## config.mk

```make
export PLATFORM = asap7
export DESIGN_NAME = spi_slave_cfg_ctrl
export DESIGN_NICKNAME = d
export VERILOG_FILES = /design/src/rtl/spi_slave_cfg_pkg.sv /design/src/rtl/spi_slave_cfg_rr_arb.sv /design/src/rtl/spi_slave_cfg_ctrl.sv
export SDC_FILE = /design/constraint.sdc
export NUM_CORES = 1
export LEC_CHECK = 0
export ABC_AREA = 1
export BUFFER_PORTS_ARGS = -buffer_cell BUFx2_ASAP7_75t_R
export CAP_MARGIN = 20
export CORE_MARGIN = 1.5
export CORE_UTILIZATION = 45
export CORNER = WC
export DETAILED_ROUTE_END_ITERATION = 6
export PLACE_DENSITY = 0.77
export SYNTH_ARGS = -nofsm -noshare
export SYNTH_HDL_FRONTEND = slang
export SYNTH_SLANG_ARGS = --single-unit
```

## constraint.sdc

```tcl
# times in ps, capacitances in fF
create_clock -name i_clk -period 340 [get_ports i_clk]
set_input_delay 68 -clock i_clk [delete_from_list [all_inputs] [get_ports i_clk]]
set_output_delay 68 -clock i_clk [all_outputs]
set_load 1 [all_outputs]
```

## src/rtl/spi_slave_cfg_pkg.sv

```systemverilog
// Shared types and constants for the SPI slave configuration controller:
// FSM states, boot-table type/contents and the round-robin pick helper.
package spi_slave_cfg_pkg;

  localparam int unsigned reg_din_width_c = 8;
  localparam int unsigned boot_len_c      = 4;
  localparam int unsigned ack_timeout_c   = 16;

  typedef enum logic [1:0] {
    StBootIssue,
    StBootWait,
    StIdle,
    StRunWait
  } cfg_state_e;

  typedef logic [reg_din_width_c-1:0] boot_table_t [boot_len_c];

  localparam boot_table_t boot_table_c = '{8'hC3, 8'h1F, 8'h80, 8'h07};

  // One-hot winner of a 2-way request; i_ptr selects the favoured requester on a tie.
  function automatic logic [1:0] rr_pick(input logic [1:0] req, input logic ptr);
    logic [1:0] w_pick;
    w_pick = req;
    if (req == 2'b11) begin
      w_pick = ptr ? 2'b10 : 2'b01;
    end
    return w_pick;
  endfunction

endpackage

```

## src/rtl/spi_slave_cfg_rr_arb.sv

```systemverilog
// Two-way round-robin arbiter: combinational grant, pointer moves to the
// loser whenever a grant is taken.
module spi_slave_cfg_rr_arb
  import spi_slave_cfg_pkg::*;
(
  input  logic       i_clk,
  input  logic       i_rst,
  input  logic [1:0] i_req,
  input  logic       i_grant_en,
  output logic [1:0] o_grant
);

  logic r_ptr;

  assign o_grant = rr_pick(i_req, r_ptr);

  always_ff @(posedge i_clk) begin
    if (i_rst) begin
      r_ptr <= 1'b0;
    end else if (i_grant_en && (|o_grant)) begin
      // Granting requester 0 favours requester 1 next, and vice versa.
      r_ptr <= o_grant[0];
    end
  end

endmodule

```

## src/rtl/spi_slave_cfg_ctrl.sv

```systemverilog
// Register-port controller: issues the boot table after reset, then arbitrates
// runtime writes from two requesters, with busy gating and an ack timeout.
module spi_slave_cfg_ctrl
  import spi_slave_cfg_pkg::*;
#(
  parameter int unsigned reg_din_width_g = reg_din_width_c,
  parameter int unsigned boot_len_g      = boot_len_c,
  parameter int unsigned ack_timeout_g   = ack_timeout_c
) (
  input  logic                         i_clk,
  input  logic                         i_rst,
  input  logic                         i_spi_busy,
  input  logic [1:0]                   i_req_valid,
  input  logic [2*reg_din_width_g-1:0] i_req_din,
  output logic [1:0]                   o_req_done,
  output logic                         o_req_err,
  output logic [reg_din_width_g-1:0]   o_reg_din,
  output logic                         o_reg_din_val,
  input  logic                         i_reg_ack,
  output logic                         o_boot_done,
  output logic                         o_ack_err
);

  localparam int unsigned CntW = $clog2(ack_timeout_g + 1);
  localparam int unsigned IdxW = (boot_len_g > 1) ? $clog2(boot_len_g) : 1;
  localparam logic [CntW-1:0] CntLast = CntW'(ack_timeout_g - 1);
  localparam logic [IdxW-1:0] IdxLast = IdxW'(boot_len_g - 1);

  cfg_state_e                 r_state, w_state_nxt;
  logic [IdxW-1:0]            r_idx, w_idx_nxt;
  logic [CntW-1:0]            r_cnt, w_cnt_nxt;
  logic [1:0]                 r_gnt, w_gnt_nxt;
  logic [reg_din_width_g-1:0] r_din, w_din_nxt;
  logic                       r_val, w_val_nxt;
  logic [1:0]                 r_done, w_done_nxt;
  logic                       r_req_err, w_req_err_nxt;
  logic                       r_ack_err, w_ack_err_nxt;
  logic                       r_boot_done, w_boot_done_nxt;

  logic       w_grant_en;
  logic [1:0] w_grant;
  logic       w_ack_hit;
  logic       w_expire;

  assign w_grant_en = (r_state == StIdle) && r_boot_done && !i_spi_busy && (|i_req_valid);

  spi_slave_cfg_rr_arb u_rr_arb (
    .i_clk      (i_clk),
    .i_rst      (i_rst),
    .i_req      (i_req_valid),
    .i_grant_en (w_grant_en),
    .o_grant    (w_grant)
  );

  // An ack in the last counted cycle takes priority over the timeout.
  assign w_ack_hit = r_val && i_reg_ack;
  assign w_expire  = r_val && !i_reg_ack && (r_cnt == CntLast);

  always_comb begin
    w_state_nxt     = r_state;
    w_idx_nxt       = r_idx;
    w_cnt_nxt       = r_cnt;
    w_gnt_nxt       = r_gnt;
    w_din_nxt       = r_din;
    w_val_nxt       = r_val;
    w_done_nxt      = 2'b00;
    w_req_err_nxt   = 1'b0;
    w_ack_err_nxt   = 1'b0;
    w_boot_done_nxt = r_boot_done;

    unique case (r_state)
      StBootIssue: begin
        if (!i_spi_busy) begin
          w_din_nxt   = boot_table_c[r_idx];
          w_val_nxt   = 1'b1;
          w_cnt_nxt   = '0;
          w_state_nxt = StBootWait;
        end
      end
      StBootWait: begin
        if (w_ack_hit || w_expire) begin
          w_val_nxt     = 1'b0;
          w_ack_err_nxt = w_expire;
          if (r_idx == IdxLast) begin
            w_boot_done_nxt = 1'b1;
            w_state_nxt     = StIdle;
          end else begin
            w_idx_nxt   = r_idx + 1'b1;
            w_state_nxt = StBootIssue;
          end
        end else begin
          w_cnt_nxt = r_cnt + 1'b1;
        end
      end
      StIdle: begin
        if (w_grant_en) begin
          w_din_nxt   = w_grant[1] ? i_req_din[2*reg_din_width_g-1:reg_din_width_g]
                                   : i_req_din[reg_din_width_g-1:0];
          w_val_nxt   = 1'b1;
          w_cnt_nxt   = '0;
          w_gnt_nxt   = w_grant;
          w_state_nxt = StRunWait;
        end
      end
      StRunWait: begin
        if (w_ack_hit || w_expire) begin
          w_val_nxt     = 1'b0;
          w_done_nxt    = r_gnt;
          w_req_err_nxt = w_expire;
          w_ack_err_nxt = w_expire;
          w_state_nxt   = StIdle;
        end else begin
          w_cnt_nxt = r_cnt + 1'b1;
        end
      end
      default: begin
        w_state_nxt = StBootIssue;
      end
    endcase
  end

  always_ff @(posedge i_clk) begin
    if (i_rst) begin
      r_state     <= StBootIssue;
      r_idx       <= '0;
      r_cnt       <= '0;
      r_gnt       <= 2'b00;
      r_din       <= '0;
      r_val       <= 1'b0;
      r_done      <= 2'b00;
      r_req_err   <= 1'b0;
      r_ack_err   <= 1'b0;
      r_boot_done <= 1'b0;
    end else begin
      r_state     <= w_state_nxt;
      r_idx       <= w_idx_nxt;
      r_cnt       <= w_cnt_nxt;
      r_gnt       <= w_gnt_nxt;
      r_din       <= w_din_nxt;
      r_val       <= w_val_nxt;
      r_done      <= w_done_nxt;
      r_req_err   <= w_req_err_nxt;
      r_ack_err   <= w_ack_err_nxt;
      r_boot_done <= w_boot_done_nxt;
    end
  end

  assign o_reg_din     = r_din;
  assign o_reg_din_val = r_val;
  assign o_req_done    = r_done;
  assign o_req_err     = r_req_err;
  assign o_ack_err     = r_ack_err;
  assign o_boot_done   = r_boot_done;

endmodule
```

==> impl_metrics.tcl, run 1 <==
set metrics [dict create \
    wire_per_inst_microns 1.38 \
    final_cell_mix "BUFx2, INVx1, DFFHQNx1" \
    fin_crit_ps 332 \
    max-vdd-ir-drop_mv 1.67 \
    cts_max_level 1 \
    cts_buffer_depth 2 \
    fin_nets 245 \
    seq_area_sq_um 7.00 \
    endpoint_kind "output pin" \
    ys_seq_area_share_pct 35.2 \
    fill_cells 234 \
    holdBufCountCts 0 \
    grt_pass1_wl_microns 595 \
    max_freq_mhz 3010 \
    syn-num-nets 189 \
    cts_made_buffers 3 \
    grt-ovfl-total 0 \
    worst_ep_required_time_ps 272 \
    placed_cells_incl_taps 260 \
    cp.arrival_ps 264 \
    dpl.hpwl_microns 317 \
    drv_slew 0 \
    synth_area_leader_cell "DFFHQNx1" \
    io_pins 36 \
    syn_inst 167 \
    cp-start-kind "flop" \
    tightest_slew_ps 96.7 \
    synth_top_area_share_pct 35.2 \
    power_frac_comb_pct 22.7 \
    hold_violations 0 \
    power_frac_seq_pct 56.5 \
    start_util_pct 46.6 \
    multi_input_area_sq_um 11.0 \
    syn_area_sq_um 19.9 \
    layout-drive-gt1-share_pct 41.2 \
    clkTransAtPathRegs_ps 61 \
    drt_iter0_drc 30 \
    ys_types 22 \
    drt-total-wl_microns 370 \
    num_rows 24 \
    power.density_nw_per_um2 4860 \
    crit_type "flop to output pin" \
    grt_max_degree 14 \
    num_vias 1466 \
    cts_root_buf "BUFx2" \
    avgViaCountPerCell 5.45 \
    syn_to_final_growth_pct 28.5 \
    internal_power_uw 88.8 \
    gp_congestion 0.496 \
    post-route-period-util_pct 97.7 \
    synth_warnings 1 \
    setup_violations 0 \
    slew-limit-headroom_pct 69.8 \
    final_cell_count_no_fill 269 \
    drc 0 \
    hold_ws_ps 20.5 \
    ys_ff_latch 24 \
    status "finished, final reports clean" \
    clkPwrFrac_pct 20.8 \
    swShare_pct 28.2 \
    n_antenna_cell 0 \
    antenna_left 0 \
    cts_num_sinks 24 \
    crit_fanout 6 \
    switchingPower_uw 35.1 \
    cellLeakagePower_nw 324 \
    dieWidth_microns 9.65 \
    finish.utilization_pct 59.8 \
    dieHeight_microns 9.65 \
    clock_skew_ps 7.14 \
    p_total_uw 124 \
    synth.area.top_cells "DFFHQNx1, AOI21x1, OAI21x1" \
    synth.avg_cell_area_sq_um 0.119 \
    grt_pass1_vias 1428 \
    drt_pass1_iterations 3 \
    port_buffers 35 \
    cts_tree "built" \
    drv_cap 0 \
    placed_cell_area_sq_um 24.6 \
    final_common_cell "BUFx2" \
    gr-usage-all-layers_pct 5.04 \
    hold_class "primary input to flop" \
    stdcell_area_sq_um 25.5 \
    core_area_sq_um 42.7 \
    die-area_sq_um 93.0 \
    clock_latency_ps 71 \
]
[what timing repair did]
action | CTS | global route
setup buffers | 0 | 6
pin swaps | 0 | 5
gates resized for setup | 2 | 5
endpoints found under the setup margin | 1 | 8
gates cloned | 0 | 0
[sequential cells by signal, indices dropped and copies added (netlist names)]
signal,cells
o_ack_err,1
o_boot_done,1
o_reg_din,8
o_req_done,2
o_req_err,1
r_cnt,5
r_gnt,1
r_idx,2
r_state,2
u_rr_arb.r_ptr,1
[metrics by stage]
| step | TNS, ps | worst slack [ps] |
|---|---|---|
| 6_report | 0 | 7.90 |
| 3_5_place_dp | 0 | 8.88 |
| 2_1_floorplan | -103 | -12.2 |
| 4_1_cts | 0 | 0.127 |
| 3_3_place_gp | 0 | 13.9 |
| 5_1_grt | -0.0349 | -0.0349 |
[power by group through the flow]
stage,clock (mW),sequential [mW],combinational (mW)
floorplan,0,0.0729,0.0176
global placement,0,0.0729,0.0262
detailed placement,0,0.0729,0.0263
CTS,0.0261,0.0702,0.0267
global route,0.0277,0.0704,0.0298
finish,0.0258,0.0702,0.0282
[synthesized netlist by cell type]
master,instances
INVx1,28
AO21x1,12
NOR2x1,14
INVx2,3
DFFHQNx1,24
OR2x2,5
BUFx6f,1
NAND2x1,11
BUFx2,4
AND4x2,1
AND2x2,5
OAI21x1,15
INVx6,1
NAND2x2,1
AND4x1,2
NOR2x2,4
NOR3x1,1
NAND3x1,1
AOI21x1,18
OA21x2,11
AND5x1,1
AND3x1,4
[critical path, cell delays in order, from the launching register on]
cell and delay (ps):
DFFHQNx1 114, INVx6 23, BUFx12f 29, BUFx3 26
[cells by family after synthesis]
kind of cell / count (synthesis) / synth area share, %
AOI/OAI and AO/OA: 56 / 30.3
buffers and inverters: 37 / 9.83
DFF: 24 / 35.2
and+or+nand+nor: 50 / 24.7
[path summary, 6_finish.rpt]
check | startpoint | end | slack, ps | cells past startpoint
setup reg to reg | r_state[0] | o_reg_din[4] | 12 | 7
setup / recovery | r_state[0] | o_reg_din_val | 8 | 3
hold / removal | i_req_din[14] | o_reg_din[6] | 20 | 3
hold reg to reg | r_cnt[4] | r_cnt[4] | 81 | 1
[final cells by class]
| class | instances | area share [%] |
|---|---|---|
| Multi-Input combinational cell | 106 | 43.0 |
| Inverter | 32 | 5.99 |
| Clock buffer | 3 | 0.856 |
| Timing Repair Buffer | 56 | 17.3 |
| Tap cell | 48 | 5.48 |
| Sequential cell | 24 | 27.4 |
[routing by layer]
layer	global-route usage (%)	wire, microns	vias to the layer above
M1	-	-	643
M2	10.2	142	741
M3	10.4	178	58
M4	1.40	23	24
M5	2.38	26	0
M6	0	0	0
M7	0	0	-
No activity file was read; power rests on OpenSTA's default activity.
==> inputs of run 2 (changes only) <==
--- a/config.mk
+++ b/config.mk
@@ -6,7 +6,7 @@
 export NUM_CORES = 1
 export LEC_CHECK = 0
 export ABC_AREA = 1
-export BUFFER_PORTS_ARGS = -buffer_cell BUFx2_ASAP7_75t_R
+export BUFFER_PORTS_ARGS = -buffer_cell BUFx4_ASAP7_75t_R
 export CAP_MARGIN = 20
 export CORE_MARGIN = 1.5
 export CORE_UTILIZATION = 45
==> run 2 against run 1 <==
Effect of this change: critical path depth increased by 4; setup slack got worse by 4.2 ps; power increased by 8.3%; combinational power increased by 15%; wire length increased by 16%; highest routed layer unchanged.
==> impl_metrics.tcl, run 2 (synthesized netlist as in run 1, its figures left out) <==
set metrics [dict create \
    dpl.hpwl_microns 355 \
    largest_register_ffs 8 \
    cts_tree "built" \
    avgViaCountPerCell 5.82 \
    fin_crit_ps 336 \
    antenna_left 0 \
    cts_root_buf "BUFx2" \
    post-route-period-util_pct 98.9 \
    crit_type "flop to flop" \
    multi_input_area_sq_um 11.1 \
    timing.final.ws_setup_ps 3.72 \
    cts_buffer_depth 2 \
    gr-usage-all-layers_pct 5.92 \
    placed_cell_area_sq_um 25.6 \
    tightest_slew_ps 119 \
    clkTransAtPathRegs_ps 66 \
    dieWidth_microns 9.65 \
    drv_slew 0 \
    core_area_sq_um 42.7 \
    hold_ws_ps 11.0 \
    r2r-start "r_state[0]" \
    cp.arrival_ps 399 \
    num_vias 1572 \
    io_pins 36 \
    grt-ovfl-total 0 \
    slew-limit-headroom_pct 62.8 \
    drt_iter0_drc 7 \
    place_ws_ps 3.68 \
    clock_skew_ps 7.76 \
    final_cell_mix "BUFx4, INVx1, DFFHQNx1" \
    endpoint_kind "flop" \
    cp-start-kind "flop" \
    drt-total-wl_microns 431 \
    gp_congestion 0.488 \
    hold_violations 0 \
    port_buffers 35 \
    drv_cap 0 \
    final_common_cell "BUFx4" \
    drt_pass1_iterations 2 \
    dieHeight_microns 9.65 \
    fill_cells 239 \
    status "finished, final reports clean" \
    max-vdd-ir-drop_mv 1.35 \
    crit_start "r_state[0]" \
    clock_latency_ps 75 \
    max_freq_mhz 2970 \
    num_rows 24 \
    rsz0062_at_grt "yes" \
    wire_per_inst_microns 1.60 \
    fin_nets 245 \
    cts_num_sinks 24 \
    cts_max_level 1 \
    cellLeakagePower_nw 367 \
    grt_pass1_wl_microns 695 \
    worst_ep_required_time_ps 402 \
    die-area_sq_um 93.0 \
    grt_max_degree 14 \
    power.density_nw_per_um2 5000 \
    start_util_pct 46.6 \
    cts_made_buffers 3 \
    stdcell_area_sq_um 26.9 \
    syn_to_final_growth_pct 35.2 \
    grt_pass1_vias 1636 \
    layout-drive-gt1-share_pct 42.3 \
    finish.utilization_pct 62.9 \
    min_from "i_rst" \
    drc 0 \
    seq_area_sq_um 7.00 \
    setup_violations 0 \
    holdBufCountCts 0 \
    n_antenna_cell 0 \
    hold_class "primary input to flop" \
    crit_fanout 7 \
]
[run 2: path summary, 6_finish.rpt]
path                 to  slack (ps)  cells after the start
max          r_state[0]           4                      7
min            r_cnt[2]          11                      2
min reg2reg    r_cnt[4]          82                      1
max reg2reg  r_state[0]           4                      7
[run 2: worst max-delay path, cell delays in order (launching register included)]
cell	delay, ps
DFFHQNx1	117
INVx6	24
BUFx12f	27
BUFx3	37
OAI21x1	27
BUFx3	35
NOR2x1	22
AND2x2	34
[run 2: metal layers]
layer  routed length (microns)  track usage (%)  vias up
M1                           -                -      644
M2                         142             10.7      816
M3                         216             12.9       82
M4                          32             1.76       30
M5                          39             3.23        0
M6                           0                0        0
M7                           0                0        -
[run 2: timing repair]
action                     in CTS  in global routing
setup buffers                   1                  4
setup endpoints to repair       3                 19
pin swaps                       0                  3
cloned                          0                  1
gates resized for setup         8                  6
[run 2: report_power, final]
group	total (mW)	internal, mW	switching, mW
Combinational	0.0324	0.0166	0.0155
Sequential	0.0703	0.0684	0.00184
Clock	0.0318	0.0113	0.0204
[run 2: area by class of cell]
cell class | count | share of cell area, %
multi-input combinational | 106 | 41.3
sequential | 24 | 26.0
clock buffer | 4 | 1.25
inverter | 32 | 5.75
tap | 48 | 5.21
timing repair buffer | 56 | 20.5
[run 2: through the flow]
stage	setup TNS [ps]	instances	power (mW)
2_1_floorplan	-103	167	0.0906
3_3_place_gp	0	260	0.102
3_5_place_dp	0	260	0.102
4_1_cts	0	265	0.133
5_1_grt	-39.3	270	0.138
6_report	0	270	0.134
